--- src/rtl/muldiv_seq_if.sv ---
// muldiv_seq_if: request/response bundle of the sequential multiply/divide unit.
interface muldiv_seq_if #(parameter int XLEN = 32);
    logic            start_i;
    logic [2:0]      funct3_i;
    logic [XLEN-1:0] src_a_i;
    logic [XLEN-1:0] src_b_i;
    logic            flush_i;
    logic            busy_o;
    logic            stall_o;
    logic            done_o;
    logic [XLEN-1:0] result_o;
    modport master (output start_i, funct3_i, src_a_i, src_b_i, flush_i,
                    input  busy_o, stall_o, done_o, result_o);
    modport slave  (input  start_i, funct3_i, src_a_i, src_b_i, flush_i,
                    output busy_o, stall_o, done_o, result_o);
endinterface

--- src/rtl/muldiv_seq.sv ---
// muldiv_seq: iterative RV32M multiply/divide, shift-add / restoring divide on magnitudes,
// sign fix-up in one extra cycle; fixed 34-cycle latency from accept to Done.
module muldiv_seq #(parameter int XLEN = 32) (
    input logic        clk,
    input logic        reset,
    muldiv_seq_if.slave bus
);
    localparam int CW = $clog2(XLEN);
    typedef enum logic [1:0] {IDLE, CALC, FIX, DONE} state_t;
    state_t            state_q, state_d;
    logic [2:0]        op_q;
    logic              neg_a_q, neg_b_q;
    logic [XLEN-1:0]   m_q;
    logic [2*XLEN:0]   acc_q;
    logic [CW-1:0]     cnt_q;
    logic [XLEN-1:0]   result_q;
    logic              sgn_a, sgn_b, neg_a, neg_b, accept;
    logic [XLEN-1:0]   mag_a, mag_b, quo, rem, quo_s, rem_s, res;
    logic [XLEN:0]     mul_sum, r_sh;
    logic [XLEN+1:0]   diff;
    logic              ge;
    logic [2*XLEN:0]   mul_step, div_step;
    logic [2*XLEN-1:0] prod, prod_s;
    assign sgn_b  = bus.funct3_i == 3'd1 || bus.funct3_i == 3'd4 || bus.funct3_i == 3'd6;
    assign sgn_a  = sgn_b || bus.funct3_i == 3'd2;
    assign neg_a  = sgn_a & bus.src_a_i[XLEN-1];
    assign neg_b  = sgn_b & bus.src_b_i[XLEN-1];
    assign mag_a  = neg_a ? -bus.src_a_i : bus.src_a_i;
    assign mag_b  = neg_b ? -bus.src_b_i : bus.src_b_i;
    assign accept = state_q == IDLE && bus.start_i && !bus.flush_i;
    always_comb begin
        state_d = state_q;
        state_d = bus.flush_i      ? IDLE :
                  state_q == IDLE  ? (bus.start_i ? CALC : IDLE) :
                  state_q == CALC  ? (cnt_q == '0 ? FIX : CALC) :
                  state_q == FIX   ? DONE : IDLE;
    end
    // Multiply: multiplier sits in the low half and shifts out as the product shifts in.
    always_comb begin
        mul_sum  = acc_q[2*XLEN:XLEN] + {1'b0, acc_q[0] ? m_q : '0};
        mul_step = {1'b0, mul_sum, acc_q[XLEN-1:1]};
        r_sh     = {acc_q[2*XLEN-1:XLEN], acc_q[XLEN-1]};
        diff     = {1'b0, r_sh} - {2'b0, m_q};
        ge       = ~diff[XLEN+1];
        div_step = {ge ? diff[XLEN:0] : r_sh, acc_q[XLEN-2:0], ge};
    end
    // A zero divisor yields all-ones quotient and leaves the dividend as remainder.
    always_comb begin
        prod   = acc_q[2*XLEN-1:0];
        quo    = acc_q[XLEN-1:0];
        rem    = acc_q[2*XLEN-1:XLEN];
        prod_s = (neg_a_q ^ neg_b_q) ? -prod : prod;
        quo_s  = m_q == '0 ? '1 : (neg_a_q ^ neg_b_q) ? -quo : quo;
        rem_s  = neg_a_q ? -rem : rem;
        res    = op_q[2] ? (op_q[1] ? rem_s : quo_s) :
                 op_q == 3'd0 ? prod_s[XLEN-1:0] : prod_s[2*XLEN-1:XLEN];
    end
    always_ff @(posedge clk or posedge reset) begin
        if (reset) begin
            state_q  <= IDLE;
            op_q     <= '0;
            neg_a_q  <= 1'b0;
            neg_b_q  <= 1'b0;
            m_q      <= '0;
            acc_q    <= '0;
            cnt_q    <= '0;
            result_q <= '0;
        end else begin
            state_q <= state_d;
            if (accept) begin
                op_q    <= bus.funct3_i;
                neg_a_q <= neg_a;
                neg_b_q <= neg_b;
                m_q     <= bus.funct3_i[2] ? mag_b : mag_a;
                acc_q   <= {{(XLEN+1){1'b0}}, bus.funct3_i[2] ? mag_a : mag_b};
                cnt_q   <= CW'(XLEN-1);
            end else if (state_q == CALC && !bus.flush_i) begin
                acc_q <= op_q[2] ? div_step : mul_step;
                cnt_q <= cnt_q - 1'b1;
            end
            if (state_q == FIX && !bus.flush_i) result_q <= res;
        end
    end
    assign bus.busy_o   = state_q == CALC || state_q == FIX;
    assign bus.done_o   = state_q == DONE;
    assign bus.stall_o  = bus.busy_o || (state_q == IDLE && bus.start_i);
    assign bus.result_o = result_q;
endmodule

--- src/flat_wrapper.sv ---
// flat-port wrapper written by rule: the top's interface ports become plain ports
module muldiv_seq_flat 
#(parameter int XLEN = 32)
  (clk, reset, bus_start_i, bus_funct3_i, bus_src_a_i, bus_src_b_i, bus_flush_i, bus_busy_o, bus_stall_o, bus_done_o, bus_result_o);
  muldiv_seq_if #(.XLEN(XLEN)) bus_i ();
  input logic clk;
  input logic reset;
  input wire logic [$bits(bus_i.start_i)-1:0] bus_start_i;
  input wire logic [$bits(bus_i.funct3_i)-1:0] bus_funct3_i;
  input wire logic [$bits(bus_i.src_a_i)-1:0] bus_src_a_i;
  input wire logic [$bits(bus_i.src_b_i)-1:0] bus_src_b_i;
  input wire logic [$bits(bus_i.flush_i)-1:0] bus_flush_i;
  output wire logic [$bits(bus_i.busy_o)-1:0] bus_busy_o;
  output wire logic [$bits(bus_i.stall_o)-1:0] bus_stall_o;
  output wire logic [$bits(bus_i.done_o)-1:0] bus_done_o;
  output wire logic [$bits(bus_i.result_o)-1:0] bus_result_o;
  assign bus_i.start_i = bus_start_i;
  assign bus_i.funct3_i = bus_funct3_i;
  assign bus_i.src_a_i = bus_src_a_i;
  assign bus_i.src_b_i = bus_src_b_i;
  assign bus_i.flush_i = bus_flush_i;
  assign bus_busy_o = bus_i.busy_o;
  assign bus_stall_o = bus_i.stall_o;
  assign bus_done_o = bus_i.done_o;
  assign bus_result_o = bus_i.result_o;
  muldiv_seq #(.XLEN(XLEN)) u_core (.clk(clk), .reset(reset), .bus(bus_i));
endmodule
--- config.mk ---
export PLATFORM = ihp-sg13g2
export DESIGN_NAME = muldiv_seq_flat
export DESIGN_NICKNAME = d
export VERILOG_FILES = /design/src/rtl/muldiv_seq_if.sv /design/src/rtl/muldiv_seq.sv /design/src/flat_wrapper.sv
export SDC_FILE = /design/constraint.sdc
export NUM_CORES = 1
export LEC_CHECK = 0
export ABC_AREA = 1
export ABC_CLOCK_PERIOD_IN_PS = 8650
export BUFFER_PORTS_ARGS = -buffer_cell sg13g2_buf_2
export CAP_MARGIN = 10
export CORE_ASPECT_RATIO = 0.9
export CORE_UTILIZATION = 35
export DETAILED_ROUTE_END_ITERATION = 16
export PLACE_DENSITY_LB_ADDON = 0.25
export SLEW_MARGIN = 20
export SYNTH_ARGS = -nofsm -noshare
export SYNTH_HDL_FRONTEND = slang
export SYNTH_SLANG_ARGS = --single-unit
--- constraint.sdc ---
create_clock -name clk -period 8.65 [get_ports clk]
set_input_delay 0.4325 -clock clk [delete_from_list [all_inputs] [get_ports clk]]
set_output_delay 0.4325 -clock clk [all_outputs]
set_load 0.03 [all_outputs]
==> key figures, run 1 <==
Run status
  • Status: finished, violations left
  • Failing checks: fanout limit

Routing
  • DRC viols: 0
  • Post-route ant nets: 0
  • WL Metal2: 28900 um
  • WL Metal4: 2300 um
  • DR WL/cell: 28.6 um
  • Vias: 15000
  • Drt pass-1 iters: 4
  • Metal3 wire len: 37300 um
  • Wirelength, routed: 68500 um
  • Drt initial violations: 726
  • Via density: 6.27

Floorplanning
  • Die W: 319 um
  • Ports: 106
  • TAP cells: 0
  • Starting density of the core: 35.4%
  • Site Rows: 67
  • DIE HEIGHT: 291 um
  • Std-Cell Core Area: 0.0718 mm2
  • Die Footprint: 0.0928 mm2

Logic synthesis
  • Largest family of logic cells by synthesized area: simple AND/OR/NAND/NOR gates
  • Multiplexer share of the synthesized area: 0.0713%
  • Mean Syn Cell Area: 11.4 um2
  • Synth Warn #: 1
  • Simple logic cell fraction of the synthesized area: 28.4%
  • XOR/XNOR Fraction of Synth Area: 8.85%
  • Seq/Total Area, Yosys: 27.2%
  • Synthesized instance count: 2237
  • Yosys reg bits: 141
  • Cell variety after synth: 36
  • Syn Std Cell Area: 0.0254 mm2
  • Compound-Gate Fraction of Synth Area: 22.4%
  • Synthesized Nets: 2308

Clock network
  • Clock buffers created by TritonCTS: 49
  • Longest Clk Path Bufs: 3
  • Post-CTS Setup Bufs: 0
  • CTS tree: built
  • PostCTS Resize Cnt: 0
  • Clk Latency, worst-skew pair: 0.30 ns
  • # hold bufs at CTS: 0
  • Clock Pin Slew Worst Setup and Hold Paths: 0.02 ns
  • Root buffer cell: buf_16
  • Clock sinks: 141
  • CTS H-Tree Depth: 5

Worst setup path
  • Worst Setup Start Kind: register
  • CP Capture Type: register
  • Worst Path Arrival: 4.08 ns
  • Slowest CP cell: nand3_1
  • Worst path max stage delay: 0.37 ns
  • Critical Path Fanout Max: 8
  • WP buf/inv: 5
  • Top cell by count, worst path: nor2_2
  • Worst Path Required: 8.81 ns
  • Delay-heaviest family, CP: simple AND/OR/NAND/NOR gates
  • Path type of the worst setup path: reg -> reg

Timing
  • RSZ-0062 raised after global routing: false
  • Layout Skew: 0.0105 ns
  • Worst-margin pin slew: 0.603 ns
  • Fmax achieved: 255 MHz
  • Max-fanout violation count: 1
  • Final max-slew violation count: 0
  • Final Worst Setup Slack: 4.73 ns
  • Final period util: 45.3%
  • Worst Hold Margin: 0.287 ns
  • Min Tclk post-route: 3.92 ns
  • Final Hold Fails: 0
  • Final setup viols: 0
  • Fin Setup TNS: 0 ns
  • Max-slew headroom: 75.9%

Place
  • Placer Congestion: 0.512
  • Post-DP HPWL: 56800 um
  • Setup WS pre-CTS: 4.81 ns
  • Placed cell count: 2332
  • Port Buf Inserts: 105

Run
  • Maximum Capacitance Violations: 0

Global routing
  • Number of global-route vias before repair: 15000
  • GRT Util Overall: 9.57%
  • Initial antenna violation count: 0
  • First-pass GRT wire length: 103000 um
  • GRT Metal2 Usage: 19.2%
  • Most Crowded Layer GR: Metal2
  • Largest net degree at the start of global routing: 17
  • GR Layer Usage Metal4: 0.0922%
  • Overflow left after global routing: 0
  • GR Util Metal3: 18.9%

Pwr
  • PwrDens: 158 mW/mm2
  • Max VDD drop: 7940 uV
  • Static Leakage: 2840 nW

Layout
  • N_diodes: 0
  • Synthesis-to-finish area growth: 10.8%
  • Non-filler cells, final: 2394
  • Nets: 2454
  • Layout cell share with drive strength beyond 1: 7.98%

Hold path
  • Min-Delay Path Class: reg -> reg
==> metal layers <==
layer   share of wire (%)  vias up
Metal1                  -     7750
Metal4                3.4        8
Metal3                 54      394
Metal5               0.11        -
Metal2                 42     6859
==> stage by stage <==
step                utilization (%)  instance area [um2]  total power, mW
finish                         39.2                28200             4.44
global route                   39.2                28200             4.72
CTS                            39.2                28200             4.41
detailed placement             36.0                25900             3.27
global placement               36.0                25900             3.25
floorplan                         -                25400             2.76
==> sequential cells by signal (all words and copies together), names as in the netlist <==
name                 flops
u_core.op_q              3
u_core.neg_b_q           1
u_core.m_q              32
u_core.state_q           2
u_core.acc_q            65
u_core.neg_a_q           1
u_core.bus.result_o     32
u_core.cnt_q             5
==> placed cells by master (no fill, tap or decap), drive strengths merged, types with 17 or more instances in the layout <==
cell type	instances
a221oi	50
nand2b	44
a22oi	82
nand2	351
inv	293
o21ai	264
nand3	104
xor2	21
nor4	17
buf	329
nor2b	25
a21oi	175
nor3	59
xnor2	134
nor2	261
dfrbpq	141
==> worst register-to-register path, delay by kind of cell (launching register included) <==
kind | cells | stage delay, ns
flops | 1 | 0.30
buf+inv | 5 | 0.56
xor+xnor | 1 | 0.11
compound gates | 3 | 0.22
simple gates | 23 | 2.58
==> where the power goes <==
| part | internal [mW] | switching [mW] | total, mW |
|---|---|---|---|
| Combinational | 0.663 | 1.35 | 2.01 |
| Sequential | 1.13 | 0.181 | 1.31 |
| Clock | 0.824 | 0.300 | 1.13 |
==> path summary, 6_finish.rpt <==
kind	start	to	slack, ns	cells past startpoint
worst max-delay path	u_core.acc_q[0]$_DFFE_PP0P_	u_core.bus.result_o[29]$_DFFE_PP0P_	4.73	32
min in group asynchronous	reset	u_core.m_q[24]$_DFFE_PP0P_	0.74	3
max in group asynchronous	reset	u_core.cnt_q[4]$_DFFE_PP0P_	6.91	7
worst max register to register	u_core.acc_q[0]$_DFFE_PP0P_	u_core.bus.result_o[29]$_DFFE_PP0P_	4.73	32
worst min register to register	u_core.bus.result_o[21]$_DFFE_PP0P_	u_core.bus.result_o[21]$_DFFE_PP0P_	0.29	2
worst min-delay path	u_core.bus.result_o[21]$_DFFE_PP0P_	u_core.bus.result_o[21]$_DFFE_PP0P_	0.29	2
==> cells in the mapped netlist <==
library cell  instances  area share (%)
a21o_1                7            0.35
nor2_1              246             7.0
buf_16                5            0.89
nand3b_1              8            0.40
nand2_2               6            0.26
or2_1                 2           0.071
buf_8                11             1.0
a21oi_2               1           0.057
buf_2                 9            0.32
a221oi_1             50             2.9
nor4_1               17            0.73
and2_1                8            0.29
a22oi_1              82             3.5
inv_2                 7            0.20
xor2_1               21             1.2
buf_4                 7            0.40
nand2b_1             43             1.5
nor3_2                1           0.064
mux2_1                1           0.071
nor3_1               58             2.1
or3_1                 3            0.15
a21oi_1             174             6.2
or3_2                 4            0.23
nand2_1             345             9.8
inv_4                 1           0.043
inv_1               271             5.8
inv_8                 1           0.071
o21ai_1             264             9.4
nand3_1             104             3.7
nor2_2               15            0.64
nor2b_1              25            0.89
nand2b_2              1           0.057
nand4_1              11            0.47
xnor2_1             134             7.6
buf_1               153             4.4
dfrbpq_1            141              27
==> cell families (layout without fill, tap and decap cells) <==
logic type,after synthesis,count (layout)
xor+xnor,155,155
compound gates,578,578
mux,1,1
flops,141,141
buf+inv,465,622
simple gates,897,897
==> final cells by class <==
cell class | instances | area, um2
fill | 4765 | 43700
multi-input combinational | 1631 | 15200
sequential | 141 | 6910
clock buffer | 49 | 2220
timing repair buffer | 280 | 2220
inverter | 280 | 1550
clock inverter | 13 | 70.8
(Power assumes the default switching activity.)
==> run 2: changes to the inputs <==
--- a/config.mk
+++ b/config.mk
@@ -6,7 +6,7 @@
 export NUM_CORES = 1
 export LEC_CHECK = 0
 export ABC_AREA = 1
-export ABC_CLOCK_PERIOD_IN_PS = 8650
+export ABC_CLOCK_PERIOD_IN_PS = 3400
 export BUFFER_PORTS_ARGS = -buffer_cell sg13g2_buf_2
 export CAP_MARGIN = 10
 export CORE_ASPECT_RATIO = 0.9
==> constraint.sdc (replaced) <==
create_clock -name clk -period 3.4 [get_ports clk]
set_input_delay 0.17 -clock clk [delete_from_list [all_inputs] [get_ports clk]]
set_output_delay 0.17 -clock clk [all_outputs]
set_load 0.03 [all_outputs]
==> key figures, run 2 (synthesis gave the netlist of run 1 again) <==
Global routing
  • First-pass GRT wire length: 104000 um (+0.61%)
  • Largest net degree at the start of global routing: 17 (unchanged)
  • Number of global-route vias before repair: 15400 (+2.9%)
  • GRT Util Overall: 9.59% (+0.015 points)
  • Overflow left after global routing: 0 (unchanged)
  • Initial antenna violation count: 0 (unchanged)

Pwr
  • Total power: 11.5 mW (+160%)
  • Max VDD drop: 18800 uV (+140%)
  • Static Leakage: 2800 nW (-1.6%)
  • PwrDens: 399 mW/mm2 (+150%)

Worst setup path
  • Slowest CP cell: a221oi_1
  • Worst Path Required: 3.56 ns (-5.25 ns)
  • Worst Setup Start Kind: register
  • WP buf/inv: 5 (unchanged)
  • CP Capture Type: register
  • Top cell by count, worst path: nor2_2
  • Worst path max stage delay: 0.24 ns (-0.13 ns)
  • Delay-heaviest family, CP: simple AND/OR/NAND/NOR gates
  • Path type of the worst setup path: reg -> reg
  • Critical Path Fanout Max: 5 (-3)
  • Worst Path Arrival: 3.56 ns (-0.52 ns)

Place
  • Port Buf Inserts: 105 (unchanged)
  • Placer Congestion: 0.514 (+0.45%)
  • Setup WS pre-CTS: 0.0165 ns (-4.79 ns)
  • Placed cell count: 2352 (+0.86%)
  • Post-DP HPWL: 56900 um (about the same)
  • Dpl cell area: 0.0261 mm2 (+0.70%)

Layout
  • Final Cell Area: 0.0289 mm2 (+2.7%)
  • Non-filler cells, final: 2457 (+2.6%)
  • Most frequent cells in the layout: nand2_1 (321), inv_1 (281), o21ai_1 (264)
  • Fill count: 4776 (+0.23%)
  • Layout cell share with drive strength beyond 1: 10.3% (+2.3 points)
  • Synthesis-to-finish area growth: 13.8%
  • Most common cell after layout, fill and taps aside: nand2_1
  • N_diodes: 0 (unchanged)
  • Nets: 2517 (+2.6%)
  • FF/Latch Area: 0.00692 mm2 (+0.21%)
  • Max reg flops: 65 (unchanged)
  • Area of the multi-input gates: 0.0153 mm2 (+0.96%)
  • Largest Register: u_core.acc_q
  • Finished Core Util: 40.3% (+1.1 points)

Run status
  • Failing checks: fanout limit
  • Status: finished, violations left

Run
  • Maximum Capacitance Violations: 0 (unchanged)

Clock network
  • Longest Clk Path Bufs: 3 (unchanged)
  • Clock sinks: 141 (unchanged)
  • Root buffer cell: buf_16
  • CTS H-Tree Depth: 5 (unchanged)
  • Clock Pin Slew Worst Setup and Hold Paths: 0.02 ns (about the same)
  • Clk Latency, worst-skew pair: 0.30 ns (about the same)
  • Clock buffers created by TritonCTS: 49 (unchanged)
  • CTS tree: built

Routing
  • Vias: 15400 (+2.3%)
  • Wirelength, routed: 69600 um (+1.6%)
  • Via density: 6.25 (-0.35%)
  • DRC viols: 0 (unchanged)
  • Drt initial violations: 738 (+1.7%)
  • Post-route ant nets: 0 (unchanged)
  • DR WL/cell: 28.3 um (-0.98%)
  • Drt pass-1 iters: 5 (+1)

Timing
  • Fmax achieved: 294 MHz (+15%)
  • Max-slew headroom: 79.8% (+3.8 points)
  • Worst Hold Margin: 0.0696 ns (-0.217 ns)
  • Final Hold Fails: 0 (unchanged)
  • Final Worst Setup Slack: 0.00390 ns (-4.73 ns)
  • Layout Skew: 0.0101 ns (-0.000434 ns)
  • Worst-margin pin slew: 0.507 ns (-0.0964 ns)
  • Final max-slew violation count: 0 (unchanged)
  • Final setup viols: 0 (unchanged)
  • RSZ-0062 raised after global routing: true
  • Fin Setup TNS: 0 ns (unchanged)
  • Min Tclk post-route: 3.40 ns (-0.520 ns)
  • Final period util: 99.9% (+55 points)
  • Max-fanout violation count: 1 (unchanged)

Floorplanning
  • Die Footprint: 0.0928 mm2 (unchanged)
  • Site Rows: 67 (unchanged)
  • DIE HEIGHT: 291 um (unchanged)
  • Std-Cell Core Area: 0.0718 mm2 (unchanged)
  • Starting density of the core: 35.4% (unchanged)
  • Ports: 106 (unchanged)
  • Die W: 319 um (unchanged)
  • TAP cells: 0 (unchanged)

Hold path
  • Min-Delay Path Class: in -> reg
run 2: final cells by class:
cell class / instances / share of cell area [%]
multi-input cells: 1631 / 53.0
flip-flops and latches: 141 / 23.9
inverters: 280 / 5.42
repair buffers: 343 / 9.74
clock inverters: 13 / 0.245
clock buffers: 49 / 7.68
run 2: worst reg2reg max path, delay by kind of cell (launching register included):
| kind | cells | stage delay (ns) |
|---|---|---|
| buffers and inverters | 5 | 0.32 |
| AO/OA/AOI/OAI | 3 | 0.45 |
| XOR/XNOR | 1 | 0.08 |
| flip-flops | 1 | 0.21 |
| AND/OR/NAND/NOR | 21 | 2.21 |
run 2: final timing paths:
kind | endpoint | slack [ns] | start | cells after the start
worst min register to register | u_core.bus.result_o[27]$_DFFE_PP0P_ | 0.28 | u_core.bus.result_o[27]$_DFFE_PP0P_ | 2
min in group asynchronous | u_core.acc_q[12]$_DFFE_PP0P_ | 0.46 | reset | 3
max in group asynchronous | u_core.bus.result_o[11]$_DFFE_PP0P_ | 2.09 | reset | 6
worst max register to register | u_core.bus.result_o[23]$_DFFE_PP0P_ | 0.004 | u_core.acc_q[0]$_DFFE_PP0P_ | 30
worst min-delay path | u_core.op_q[1]$_DFFE_PP0P_ | 0.07 | bus_funct3_i[1] | 3
worst max-delay path | u_core.bus.result_o[23]$_DFFE_PP0P_ | 0.004 | u_core.acc_q[0]$_DFFE_PP0P_ | 30
run 2: metal layers:
metal,up-vias,global-route usage (%),wire [um]
Metal2,7031,19.0,29700
Metal5,-,0,103
Metal1,7893,-,-
Metal3,417,19.0,37500
Metal4,11,0.175,2350
run 2: repair_timing:
| item | 4_1_cts | 5_1_grt |
|---|---|---|
| setup buffers | 0 | 43 |
| setup endpoints to repair | 1 | 67 |
| pin swaps | 0 | 27 |
| resized for setup | 1 | 66 |
| hold buffers | 0 | 0 |
run 2: power breakdown:
group,internal (mW),switching [mW]
Clock,2.10,0.765
Combinational,1.83,3.52
Sequential,2.88,0.446
Total,6.80,4.73
==> run 3: changes to the inputs <==
--- a/config.mk
+++ b/config.mk
@@ -9,10 +9,12 @@
 export ABC_CLOCK_PERIOD_IN_PS = 3400
 export BUFFER_PORTS_ARGS = -buffer_cell sg13g2_buf_2
 export CAP_MARGIN = 10
+export CELL_PAD_IN_SITES_DETAIL_PLACEMENT = 1
+export CELL_PAD_IN_SITES_GLOBAL_PLACEMENT = 1
 export CORE_ASPECT_RATIO = 0.9
 export CORE_UTILIZATION = 35
 export DETAILED_ROUTE_END_ITERATION = 16
-export PLACE_DENSITY_LB_ADDON = 0.25
+export PLACE_DENSITY = 0.68
 export SLEW_MARGIN = 20
 export SYNTH_ARGS = -nofsm -noshare
 export SYNTH_HDL_FRONTEND = slang
==> key figures, run 3 (synthesis gave the netlist of run 1 again) <==
Layout
  • FF/Latch Area: 0.00692 mm2 (unchanged)
  • Most frequent cells in the layout: buf_1 (342), nand2_1 (311), inv_1 (279)
  • Fill count: 5571 (+17%)
  • Most common cell after layout, fill and taps aside: buf_1
  • Max reg flops: 65 (unchanged)
  • Area of the multi-input gates: 0.0154 mm2 (+0.37%)
  • Finished Core Util: 42.0% (+1.7 points)
  • Final Cell Area: 0.0301 mm2 (+4.2%)
  • Layout cell share with drive strength beyond 1: 11.0% (+0.67 points)
  • Nets: 2650 (+5.3%)
  • Non-filler cells, final: 2590 (+5.4%)
  • Largest Register: u_core.acc_q
  • N_diodes: 0 (unchanged)
  • Synthesis-to-finish area growth: 18.5%

Routing
  • DRC viols: 0 (unchanged)
  • Via density: 6.45 (+3.2%)
  • Vias: 16700 (+8.8%)
  • Drt pass-1 iters: 4 (-1)
  • Wirelength, routed: 82100 um (+18%)
  • Post-route ant nets: 0 (unchanged)
  • Drt initial violations: 908 (+23%)
  • DR WL/cell: 31.7 um (+12%)

Timing
  • Fmax achieved: 280 MHz (-4.9%)
  • RSZ-0062 raised after global routing: true
  • Final Hold Fails: 0 (unchanged)
  • Layout Skew: 0.0133 ns (+0.00322 ns)
  • Max-slew headroom: 78.2% (-1.6 points)
  • Final Worst Setup Slack: -0.170 ns (-0.174 ns)
  • Final period util: 105% (+5.1 points)
  • Max-fanout violation count: 1 (unchanged)
  • Min Tclk post-route: 3.57 ns (+0.174 ns)
  • Final max-slew violation count: 0 (unchanged)
  • Worst-margin pin slew: 0.547 ns (+0.0404 ns)
  • Final setup viols: 31 (+31)

Clock network
  • Root buffer cell: buf_16
  • Clk Latency, worst-skew pair: 0.30 ns (about the same)
  • Longest Clk Path Bufs: 3 (unchanged)
  • Clock Pin Slew Worst Setup and Hold Paths: 0.02 ns (about the same)
  • CTS H-Tree Depth: 5 (unchanged)
  • Clock buffers created by TritonCTS: 49 (unchanged)
  • Clock sinks: 141 (unchanged)
  • CTS tree: built

Place
  • Port Buf Inserts: 105 (unchanged)
  • Post-DP HPWL: 63300 um (+11%)
  • Placed cell count: 2363 (+0.47%)
  • Dpl cell area: 0.0261 mm2 (+0.28%)
  • Placer Congestion: 0.537 (+4.5%)

Floorplanning
  • Die W: 319 um (unchanged)
  • Starting density of the core: 35.4% (unchanged)
  • Die Footprint: 0.0928 mm2 (unchanged)
  • DIE HEIGHT: 291 um (unchanged)
  • Std-Cell Core Area: 0.0718 mm2 (unchanged)
  • Ports: 106 (unchanged)
  • TAP cells: 0 (unchanged)
  • Site Rows: 67 (unchanged)

Worst setup path
  • Worst Path Required: 3.57 ns (about the same)
  • CP Capture Type: register
  • Slowest CP cell: dfrbpq_2
  • Worst reg2reg endpoint: u_core.bus.result_o[22]$_DFFE_PP0P_
  • Worst Path Arrival: 3.74 ns (+0.18 ns)
  • Source of the critical timing path: u_core.acc_q[0]$_DFFE_PP0P_
  • Register-to-Register Setup Slack: -0.17 ns (-0.17 ns)
  • Reg2reg start: u_core.acc_q[0]$_DFFE_PP0P_
  • Top cell by count, worst path: nor2_2
  • Critical Path Fanout Max: 8 (+3)
  • Path type of the worst setup path: reg -> reg
  • Worst path max stage delay: 0.21 ns (-0.03 ns)
  • Crit path capture: u_core.bus.result_o[22]$_DFFE_PP0P_
  • FF-to-FF path depth: 33 (+10%)
  • Worst Setup Start Kind: register

Global routing
  • GRT Util Overall: 11.4% (+1.8 points)
  • Largest net degree at the start of global routing: 17 (unchanged)
  • First-pass GRT wire length: 123000 um (+19%)
  • Number of global-route vias before repair: 17100 (+11%)
  • Initial antenna violation count: 0 (unchanged)
  • Overflow left after global routing: 0 (unchanged)

Run status
  • Failing checks: fanout limit, setup timing
  • Status: finished, violations left

Pwr
  • PwrDens: 409 mW/mm2 (+2.5%)
  • Max VDD drop: 8500 uV (-55%)
  • Static Leakage: 2480 nW (-11%)

Run
  • Maximum Capacitance Violations: 0 (unchanged)

Hold path
  • Min-Delay Path Class: in -> reg
[run 3: through the flow]
step           worst slack, ns  hold WS (ns)  total power, mW  TNS [ns]
6_report                -0.170        0.0911             12.3     -2.11
5_1_grt                 -0.472        0.0816             13.0    -12.88
4_1_cts               0.000103        0.0377             11.7         0
3_5_place_dp            -0.207         0.283             8.55     -3.03
3_3_place_gp           -0.0782         0.283             8.40    -0.401
2_1_floorplan            0.460         0.269             7.02         0
[run 3: layout make-up]
class                   count  share of cell area, %
clock buffers              49                   7.37
clock inverters            13                  0.235
inverters                 280                   5.24
multi-input cells        1631                   51.1
flip-flops and latches    141                   23.0
repair buffers            476                   13.1
[run 3: critical path, delay by kind of cell, from the launching register on]
kind                      cells  cell delay (ns)
xor gates and xnor gates      1             0.12
AOI/OAI and AO/OA             4             0.41
buffers and inverters         7             0.56
and+or+nand+nor              21             2.12
DFF                           1             0.21
[run 3: worst min path at each step]
stage | from | to | slack [ns] | cells past startpoint
3_3_place_gp | u_core.bus.result_o[13]$_DFFE_PP0P_ | u_core.bus.result_o[13]$_DFFE_PP0P_ | 0.28 | 2
2_1_floorplan | bus_funct3_i[1] | u_core.op_q[1]$_DFFE_PP0P_ | 0.27 | 2
3_5_place_dp | u_core.bus.result_o[11]$_DFFE_PP0P_ | u_core.bus.result_o[11]$_DFFE_PP0P_ | 0.28 | 2
4_1_cts | bus_src_b_i[0] | u_core.m_q[0]$_DFFE_PP0P_ | 0.04 | 3
6_report | bus_funct3_i[1] | u_core.op_q[1]$_DFFE_PP0P_ | 0.09 | 3
5_1_grt | bus_src_b_i[0] | u_core.m_q[0]$_DFFE_PP0P_ | 0.08 | 3
[run 3: what timing repair did]
item | CTS | global route
pin swaps | 5 | 49
endpoints found under the setup margin | 44 | 66
hold buffers | 0 | 0
gates resized for setup | 17 | 86
setup buffers | 123 | 81
[run 3: routing by layer]
metal / up-vias / global-route usage (%) / wire [um]
Metal1: 8161 / - / -
Metal2: 8046 / 25.0 / 37800
Metal3: 488 / 20.5 / 41300
Metal4: 10 / 0.383 / 2920
Metal5: - / 0 / 174
[run 3: where the power goes]
group,internal (mW),switching [mW]
logic,2.14,3.93
clock network,2.10,0.812
registers,2.88,0.457
